## src/rtl/baby_pkg.sv

```systemverilog
// Shared constants for the Manchester Baby store: command opcodes,
// control sub-codes, FSM state encoding and default geometry.
package baby_pkg;

  localparam int ADDR_W_DEF = 5;
  localparam int DATA_W_DEF = 32;

  // Command byte opcode field, bits [7:6]
  localparam logic [1:0] OP_NOP   = 2'b00;
  localparam logic [1:0] OP_WRITE = 2'b01;
  localparam logic [1:0] OP_READ  = 2'b10;
  localparam logic [1:0] OP_CTRL  = 2'b11;

  // Control sub-code field, bits [1:0] of an OP_CTRL byte (2'b11 is ignored)
  localparam logic [1:0] CTRL_HALT   = 2'b00;
  localparam logic [1:0] CTRL_RUN    = 2'b01;
  localparam logic [1:0] CTRL_STATUS = 2'b10;

  // Host-side FSM states; the enum names the encoding, the localparams are
  // what the RTL compares against.
  typedef enum logic [1:0] {
    S_IDLE    = 2'd0,
    S_WR_DATA = 2'd1,
    S_RD_SEND = 2'd2,
    S_ST_SEND = 2'd3
  } state_e;

  localparam logic [1:0] ST_IDLE    = S_IDLE;
  localparam logic [1:0] ST_WR_DATA = S_WR_DATA;
  localparam logic [1:0] ST_RD_SEND = S_RD_SEND;
  localparam logic [1:0] ST_ST_SEND = S_ST_SEND;

endpackage

```

## src/rtl/baby_store_if.sv

```systemverilog
// Core RAM port plus byte-wide host channel of the Baby store.
// Handshake rule (both directions): a byte moves at a rising clock edge
// where valid and ready are both 1; the sender holds the byte stable while
// valid is 1 and the byte has not yet moved.
interface baby_store_if #(
  parameter int ADDR_W = baby_pkg::ADDR_W_DEF,
  parameter int DATA_W = baby_pkg::DATA_W_DEF
);
  logic [ADDR_W-1:0] cpu_addr_i;
  logic [DATA_W-1:0] cpu_data_i;
  logic [DATA_W-1:0] cpu_data_o;
  logic              cpu_rw_en_i;
  logic              cpu_stop_i;
  logic              cpu_reset_o;
  logic [7:0]        host_byte_i;
  logic              host_valid_i;
  logic              host_ready_o;
  logic [7:0]        host_byte_o;
  logic              host_valid_o;
  logic              host_ready_i;
  logic [1:0]        fsm_state;     // debug view of the host FSM

  modport slave (
    input  cpu_addr_i, cpu_data_i, cpu_rw_en_i, cpu_stop_i,
           host_byte_i, host_valid_i, host_ready_i,
    output cpu_data_o, cpu_reset_o, host_ready_o, host_byte_o,
           host_valid_o, fsm_state
  );

  modport master (
    output cpu_addr_i, cpu_data_i, cpu_rw_en_i, cpu_stop_i,
           host_byte_i, host_valid_i, host_ready_i,
    input  cpu_data_o, cpu_reset_o, host_ready_o, host_byte_o,
           host_valid_o, fsm_state
  );
endinterface

```

## src/rtl/baby_store_array.sv

```systemverilog
// Register array with async clear: one write port, two combinational
// read ports (core and host snapshot).
module baby_store_array
  import baby_pkg::*;
#(
  parameter int ADDR_W = ADDR_W_DEF,
  parameter int DATA_W = DATA_W_DEF
) (
  input  logic              clock,
  input  logic              reset_i,
  input  logic              we,
  input  logic [ADDR_W-1:0] waddr,
  input  logic [DATA_W-1:0] wdata,
  input  logic [ADDR_W-1:0] raddr_a,
  output logic [DATA_W-1:0] rdata_a,
  input  logic [ADDR_W-1:0] raddr_b,
  output logic [DATA_W-1:0] rdata_b
);

  localparam int DEPTH = 2 ** ADDR_W;

  logic [DATA_W-1:0] mem [DEPTH];

  // Clear every word on reset, otherwise commit the single write port
  always_ff @(posedge clock or posedge reset_i) begin
    if (reset_i) begin
      mem <= '{default: '0};
    end else if (we) begin
      mem[waddr] <= wdata;
    end
  end

  assign rdata_a = mem[raddr_a];
  assign rdata_b = mem[raddr_b];

endmodule

```

## src/rtl/baby_store.sv

```systemverilog
// Baby store top: 2**ADDR_W x DATA_W memory shared between the core's RAM
// port and a byte-serial host load/readback channel. Whenever the host
// touches the store the core is held in reset until an explicit RUN.
module baby_store
  import baby_pkg::*;
#(
  parameter int ADDR_W = ADDR_W_DEF,
  parameter int DATA_W = DATA_W_DEF
) (
  input  logic         clock,
  input  logic         reset_i,
  baby_store_if.slave  bus
);

  localparam int NBYTES = DATA_W / 8;
  localparam int CNT_W  = (NBYTES > 1) ? $clog2(NBYTES) : 1;
  localparam logic [CNT_W-1:0] LAST = CNT_W'(NBYTES - 1);

  logic [1:0]        state;
  logic [ADDR_W-1:0] addr;
  logic [CNT_W-1:0]  cnt;
  logic [DATA_W-1:0] word_buf;   // assembles write words, shifts read words
  logic              cpu_reset;

  logic              accept;
  logic              take;
  logic [1:0]        opcode;
  logic [1:0]        ctrl;
  logic [ADDR_W-1:0] cmd_addr;
  logic [DATA_W-1:0] fill_word;
  logic [DATA_W-1:0] snap;
  logic              host_we;
  logic              core_we;
  logic              we;
  logic [ADDR_W-1:0] waddr;
  logic [DATA_W-1:0] wdata;

  assign accept   = bus.host_valid_i & bus.host_ready_o;
  assign take     = bus.host_valid_o & bus.host_ready_i;
  assign opcode   = bus.host_byte_i[7:6];
  assign ctrl     = bus.host_byte_i[1:0];
  assign cmd_addr = bus.host_byte_i[ADDR_W-1:0];

  assign bus.host_ready_o = (state == ST_IDLE) || (state == ST_WR_DATA);
  assign bus.host_valid_o = (state == ST_RD_SEND) || (state == ST_ST_SEND);
  assign bus.host_byte_o  = bus.host_valid_o ? word_buf[7:0] : 8'h00;
  assign bus.cpu_reset_o  = cpu_reset;
  assign bus.fsm_state    = state;

  // Current write word with the incoming byte dropped into lane cnt
  always_comb begin
    fill_word = word_buf;
    fill_word[int'(cnt) * 8 +: 8] = bus.host_byte_i;
  end

  // Write port mux: host writes only happen while the core is held, so the
  // two sources never collide. The core gate uses the pre-edge cpu_reset.
  always_comb begin
    host_we = (state == ST_WR_DATA) && accept && (cnt == LAST);
    core_we = bus.cpu_rw_en_i & ~cpu_reset;
    we      = host_we | core_we;
    waddr   = host_we ? addr : bus.cpu_addr_i;
    wdata   = host_we ? fill_word : bus.cpu_data_i;
  end

  baby_store_array #(.ADDR_W(ADDR_W), .DATA_W(DATA_W)) u_array (
    .clock   (clock),
    .reset_i (reset_i),
    .we      (we),
    .waddr   (waddr),
    .wdata   (wdata),
    .raddr_a (bus.cpu_addr_i),
    .rdata_a (bus.cpu_data_o),
    .raddr_b (cmd_addr),
    .rdata_b (snap)
  );

  // Host command FSM: decode in IDLE, collect/send bytes LSB first
  always_ff @(posedge clock or posedge reset_i) begin
    if (reset_i) begin
      state     <= ST_IDLE;
      addr      <= '0;
      cnt       <= '0;
      word_buf  <= '0;
      cpu_reset <= 1'b1;
    end else begin
      case (state)
        ST_IDLE: begin
          if (accept) begin
            case (opcode)
              OP_WRITE: begin
                addr      <= cmd_addr;
                cnt       <= '0;
                word_buf  <= '0;
                cpu_reset <= 1'b1;
                state     <= ST_WR_DATA;
              end
              OP_READ: begin
                word_buf  <= snap;
                cnt       <= '0;
                cpu_reset <= 1'b1;
                state     <= ST_RD_SEND;
              end
              OP_CTRL: begin
                case (ctrl)
                  CTRL_HALT: cpu_reset <= 1'b1;
                  CTRL_RUN:  cpu_reset <= 1'b0;
                  CTRL_STATUS: begin
                    word_buf <= {{(DATA_W - 8){1'b0}}, ~cpu_reset,
                                 bus.cpu_stop_i, 6'b000000};
                    state    <= ST_ST_SEND;
                  end
                  default: ;
                endcase
              end
              default: ;
            endcase
          end
        end
        ST_WR_DATA: begin
          if (accept) begin
            word_buf <= fill_word;
            cnt      <= cnt + 1'b1;
            if (cnt == LAST) state <= ST_IDLE;
          end
        end
        ST_RD_SEND: begin
          if (take) begin
            word_buf <= word_buf >> 8;
            cnt      <= cnt + 1'b1;
            if (cnt == LAST) state <= ST_IDLE;
          end
        end
        ST_ST_SEND: begin
          if (take) state <= ST_IDLE;
        end
        default: state <= ST_IDLE;
      endcase
    end
  end

endmodule

```

## src/flat_wrapper.sv

```systemverilog
// flat-port wrapper written by rule: the top's interface ports become plain ports
module baby_store_flat import baby_pkg::*;
#(
  parameter int ADDR_W = ADDR_W_DEF,
  parameter int DATA_W = DATA_W_DEF
)
  (clock, reset_i, bus_cpu_addr_i, bus_cpu_data_i, bus_cpu_rw_en_i, bus_cpu_stop_i, bus_host_byte_i, bus_host_valid_i, bus_host_ready_i, bus_cpu_data_o, bus_cpu_reset_o, bus_host_ready_o, bus_host_byte_o, bus_host_valid_o, bus_fsm_state);
  baby_store_if #(.ADDR_W(ADDR_W), .DATA_W(DATA_W)) bus_i ();
  input  logic clock;
  input  logic reset_i;
  input wire logic [$bits(bus_i.cpu_addr_i)-1:0] bus_cpu_addr_i;
  input wire logic [$bits(bus_i.cpu_data_i)-1:0] bus_cpu_data_i;
  input wire logic [$bits(bus_i.cpu_rw_en_i)-1:0] bus_cpu_rw_en_i;
  input wire logic [$bits(bus_i.cpu_stop_i)-1:0] bus_cpu_stop_i;
  input wire logic [$bits(bus_i.host_byte_i)-1:0] bus_host_byte_i;
  input wire logic [$bits(bus_i.host_valid_i)-1:0] bus_host_valid_i;
  input wire logic [$bits(bus_i.host_ready_i)-1:0] bus_host_ready_i;
  output wire logic [$bits(bus_i.cpu_data_o)-1:0] bus_cpu_data_o;
  output wire logic [$bits(bus_i.cpu_reset_o)-1:0] bus_cpu_reset_o;
  output wire logic [$bits(bus_i.host_ready_o)-1:0] bus_host_ready_o;
  output wire logic [$bits(bus_i.host_byte_o)-1:0] bus_host_byte_o;
  output wire logic [$bits(bus_i.host_valid_o)-1:0] bus_host_valid_o;
  output wire logic [$bits(bus_i.fsm_state)-1:0] bus_fsm_state;
  assign bus_i.cpu_addr_i = bus_cpu_addr_i;
  assign bus_i.cpu_data_i = bus_cpu_data_i;
  assign bus_i.cpu_rw_en_i = bus_cpu_rw_en_i;
  assign bus_i.cpu_stop_i = bus_cpu_stop_i;
  assign bus_i.host_byte_i = bus_host_byte_i;
  assign bus_i.host_valid_i = bus_host_valid_i;
  assign bus_i.host_ready_i = bus_host_ready_i;
  assign bus_cpu_data_o = bus_i.cpu_data_o;
  assign bus_cpu_reset_o = bus_i.cpu_reset_o;
  assign bus_host_ready_o = bus_i.host_ready_o;
  assign bus_host_byte_o = bus_i.host_byte_o;
  assign bus_host_valid_o = bus_i.host_valid_o;
  assign bus_fsm_state = bus_i.fsm_state;
  baby_store #(.ADDR_W(ADDR_W), .DATA_W(DATA_W)) u_core (.clock(clock), .reset_i(reset_i), .bus(bus_i));
endmodule
```

## config.mk

```make
export PLATFORM = ihp-sg13g2
export DESIGN_NAME = baby_store_flat
export DESIGN_NICKNAME = d
export VERILOG_FILES = /design/src/rtl/baby_pkg.sv /design/src/rtl/baby_store_if.sv /design/src/rtl/baby_store_array.sv /design/src/rtl/baby_store.sv /design/src/flat_wrapper.sv
export SDC_FILE = /design/constraint.sdc
export NUM_CORES = 2
export LEC_CHECK = 0
export ABC_AREA = 0
export BUFFER_PORTS_ARGS = -buffer_cell sg13g2_buf_1
export CAP_MARGIN = 30
export CORE_MARGIN = 20
export CORE_UTILIZATION = 52
export CTS_BUF_LIST = sg13g2_buf_8 sg13g2_buf_16
export DETAILED_ROUTE_END_ITERATION = 6
export PLACE_DENSITY_LB_ADDON = 0.05
export SETUP_SLACK_MARGIN = 0.5
export SYNTH_ARGS = -nofsm -noshare
export SYNTH_HDL_FRONTEND = slang
export SYNTH_SLANG_ARGS = --single-unit
```

## constraint.sdc

```tcl
create_clock -name clock -period 27.4 [get_ports clock]
set_clock_uncertainty 0.05 [all_clocks]
set_input_delay 5.48 -clock clock [delete_from_list [all_inputs] [get_ports clock]]
set_output_delay 5.48 -clock clock [all_outputs]
set_load 0.01 [all_outputs]
```

# Word-level counts from Yosys, hierarchy flattened

Index checks and enable logic that the tools add are counted.

$add $sub $neg: 2
$lt $le $gt $ge: 4
Eq/ne operators: 17
Shifts and indexed selects: 2
Mux-type cells: 34
Bitwise operators: 8
Reduce and logical (&&, ||, !) cells: 15

Operators by type and width:

| operator                  | count |
|---|---|
| $bwmux W1024              | 1 |
| $bmux W32 S5              | 2 |
| $mux W32                  | 10 |
| $pmux W32 S3              | 2 |
| $demux W32 S5             | 1 |
| $neg A5 Y33               | 1 |
| $shift A8 B33 Y32 const A | 1 |
| $shiftx A8 B33 Y32        | 1 |
| $bwmux W32                | 1 |
| $mux W2                   | 10 |
| $ge A6 B6 Y1 const B      | 3 |
| $not A5 Y6                | 3 |
| $eq A2 B2 Y1 const B      | 6 |
| $pmux W2 S3               | 2 |
| $reduce_and A6 Y1         | 2 |
| $mux W8                   | 1 |
| $ne A2 B1 Y1 const B      | 4 |
| $pmux W2 S4               | 1 |
| $eq A2 B1 Y1 const B      | 3 |
| $lt A6 B1 Y1 const B      | 1 |
| $mux W5                   | 1 |
| $reduce_and A5 Y1         | 1 |
| $logic_not A2 Y1          | 2 |
| $ne A4 B4 Y1 const B      | 1 |
| 15 further kinds          | 21 |

Bits in registers: 1066
Word-level logic and storage cells: 119

# Depth between registers and ports, before layout

Depth after elaboration: 12
Gate-level depth with buffers: 12
Depth with buffers taken out: 6

# Modules after synthesis

A second synthesis with hierarchy kept.

Cell total of the unflattened synthesis: 4649
Area, all modules: 113574.4 um^2

By module, submodules not included:

| module           | times used | cells an instance | area each (um^2) |
|---|---|---|---|
| baby_store_array | 1          | 4245              | 106906.8 |
| baby_store       | 1          | 404               | 6667.6 |

# Worst setup path after synthesis

OpenSTA, ideal clock, no wires.

Path type: input-to-output
From: in bus_cpu_addr_i[2]
To: out bus_cpu_data_o[16]
Arrival time: 6.603 ns
Data required time: 21.870 ns
Slack: 15.267 ns
Stages: 7
Buffers on the path: 4
Cells stage by stage: buf_2 -> buf_4 -> buf_4 -> buf_2 -> mux4_1 -> mux4_1 -> mux2_1

Word-level cells in the longest chain between the ends: 4

Ends and longest elaborated chain:

| what                                        | RTL line               | text |
|---|---|---|
| from (decl)                                 | flat_wrapper.sv:11     | `input wire logic [$bits(bus_i.cpu_addr_i)-1:0] bus_cpu_addr_i;` |
| $not A5 Y6 (not written as such)            | baby_store_array.sv:33 | `assign rdata_a = mem[raddr_a];` |
| $bmux W32 S5                                | baby_store_array.sv:33 |  |
| $mux W32 (not written as such) (2 in a row) | baby_store_array.sv:33 |  |
| to (decl)                                   | flat_wrapper.sv:18     | `output wire logic [$bits(bus_i.cpu_data_o)-1:0] bus_cpu_data_o;` |

No other way between the ends. The select of a mux whose other input is x is not followed.

# Worst setup path in the final report

From: in bus_cpu_addr_i[0]
To: out bus_cpu_data_o[6]

Same word-level chain as after synthesis.

==> impl_metrics.tcl <==
set metrics [dict create \
    rows 119 \
    layout_common_cells "1199 x mux2_1, 1066 x dfrbpq_1, 823 x buf_1, 563 x mux4_1, 190 x buf_16" \
    mostFrequentLayoutCell "mux2_1" \
    p_per_area_nw_per_um2 44.9 \
    maxSlewHeadroom_pct 49.6 \
    antenna_found_initial 1 \
    dieWidth_um 496 \
    cts_buffers 183 \
    start_util_pct 52.7 \
    port-buffer-count 95 \
    drc_errors 0 \
    grt_max_degree 17 \
    clock-sinks 1066 \
    cts_tree "built" \
    n_fill_cell 9707 \
    wl_per_cell_um 61.1 \
    crit_type "primary input to output pin" \
    die_area_um2 246000 \
    syn_area_per_cell_um2 27.8 \
    via_per_inst 8.54 \
    postSynthCellCount 3883 \
    hp-class "register to register" \
    cp.arrival_ns 8.54 \
    drt_iter0_markers 2669 \
    worstSetupEndpointType "output pin" \
    max_freq_ghz 0.0711 \
    layout-drive-gt1-share_pct 4.69 \
    grt_overflow 0 \
    fin_ws_ns 13.33 \
    dp.cells 4204 \
    seq_area_frac_synth_pct 48.3 \
    hold_ws_ns 0.277 \
    vias 37545 \
    drv_fanout 1 \
    setup_tns_ns 0 \
    wirelength_mm 268 \
    start_kind "primary input" \
    p_leak_nw 6500 \
    final_cell_count_no_fill 4395 \
    place.gp.congestion 0.486 \
    rsz0062_at_grt "no" \
    slew_viol_final 0 \
    vdd_drop_max_mv 0.739 \
    clkTransAtPathRegs_ns 0.02 \
    clock_latency_ns 0.42 \
    ys.flop_type "dfrbpq_1" \
    ios 96 \
    period_share_pct 51.4 \
    fin_crit_ns 14.07 \
    crit_fanout 8 \
    grt_pass1_vias 39492 \
    ant_nets 0 \
    post-route-util_pct 56.3 \
    hpwl_mm 199 \
    drv_cap 0 \
    ctsResizeCount 0 \
    synthesis.area_um2 108000 \
    htreeDepth 5 \
    tap-cell-count 0 \
    die_h_um 496 \
    syn_nets 3934 \
    synth_warnings 1 \
    core_um2 205000 \
    worstPathRequired_ns 21.87 \
    ys_seq_elements 1066 \
    post-cts-setup-buffer-count 0 \
    grt_pass1_wl_mm 374 \
    tightest_slew_ns 1.26 \
    status "complete, but fails checks" \
    violations "fanout limit" \
    cts.path.max_buffers 4 \
    grt_util_all_layers_pct 13.8 \
    areaGrowthSynthToFinish_pct 6.65 \
    finalHoldViolCount 0 \
    dr.pass1.iters 5 \
    cts_root_buf "buf_16" \
    setup_viol 0 \
    cts_hold_buf 0 \
    final_net_count 4440 \
    pre_cts_ws_ns 13.31 \
    synth.distinct_cells 37 \
]
-- power by group --
part           total (mW)  switching, mW  internal [mW]
Combinational       0.785          0.309          0.475
Clock                1.52          0.501           1.01
Sequential           2.88          0.217           2.66
Total                5.18           1.03           4.14
-- cell families after synthesis --
logic type / synth area share (%)
multiplexers: 40.0
AO/OA/AOI/OAI: 2.40
flip-flops: 48.3
XOR/XNOR: 0.0134
AND/OR/NAND/NOR: 2.35
buffers and inverters: 6.94
-- area by class of cell --
cell class	instances	area (µm²)	area share [%]
Antenna cell	1	5.44	0.00472
Clock buffer	190	8620	7.48
Inverter	17	94.3	0.0818
Multi-Input combinational cell	2298	48400	42.0
Sequential cell	1066	52200	45.3
Timing Repair Buffer	823	5970	5.18
-- worst max-delay path, stage by stage --
cell	delay [ns]
buf_1	0.16
buf_1	0.24
buf_1	0.31
buf_1	0.37
buf_1	0.28
buf_1	0.30
buf_1	0.28
buf_1	0.30
mux4_1	0.30
mux2_1	0.12
o21ai_1	0.12
o21ai_1	0.12
buf_1	0.14
-- metrics by stage --
stage          cell area (µm²)  power, mW
4_1_cts                 115000       5.16
2_1_floorplan           108000       3.58
3_3_place_gp            107000       3.63
3_5_place_dp            107000       3.66
5_1_grt                 115000       5.30
6_report                115000       5.18
-- Yosys cell counts, types with 17 or more instances --
cell,n,area share [%]
a21o_1,27,0.32
a21oi_1,41,0.34
a221oi_1,34,0.46
a22oi_1,36,0.36
and2_1,52,0.44
buf_1,47,0.32
buf_16,17,0.71
buf_2,198,1.7
buf_4,128,1.7
buf_8,112,2.4
dfrbpq_1,1066,48
mux2_1,1199,20
mux4_1,563,20
nand2_1,69,0.46
nand2b_1,24,0.20
nand3_1,21,0.18
nor2_1,50,0.34
o21ai_1,105,0.88
-- final timing paths --
check                                                          from                                  end  slack [ns]  depth (start not counted)
min in group asynchronous                                   reset_i  u_core.u_array.mem[765]$_DFFE_PP0P_        5.43                          3
worst max-delay path                              bus_cpu_addr_i[0]                    bus_cpu_data_o[6]       13.33                         13
worst min-delay path            u_core.u_array.mem[116]$_DFFE_PP0P_  u_core.u_array.mem[116]$_DFFE_PP0P_        0.28                          1
worst max register to register  u_core.bus.fsm_state[0]$_DFFE_PP0P_  u_core.u_array.mem[697]$_DFFE_PP0P_       23.65                          9
max in group asynchronous                                   reset_i  u_core.u_array.mem[554]$_DFFE_PP0P_       19.09                         13
worst min register to register  u_core.u_array.mem[116]$_DFFE_PP0P_  u_core.u_array.mem[116]$_DFFE_PP0P_        0.28                          1
-- flip-flops by register name, summed over array words and instances (netlist names) --
register                cells
u_core.addr                 5
u_core.bus.cpu_reset_o      1
u_core.bus.fsm_state        2
u_core.cnt                  2
u_core.u_array.mem       1024
u_core.word_buf            32
-- per-layer routing --
layer	GRT usage, %	wire length [µm]	part of all wire [%]	vias up
Metal5	0.0179	341	0.13	-
Metal4	0.520	9020	3.4	29
Metal3	23.3	126000	47	1032
Metal2	32.0	133000	50	19183
Metal1	-	-	-	17301
Note: power is estimated with default switching activity, not from simulation.
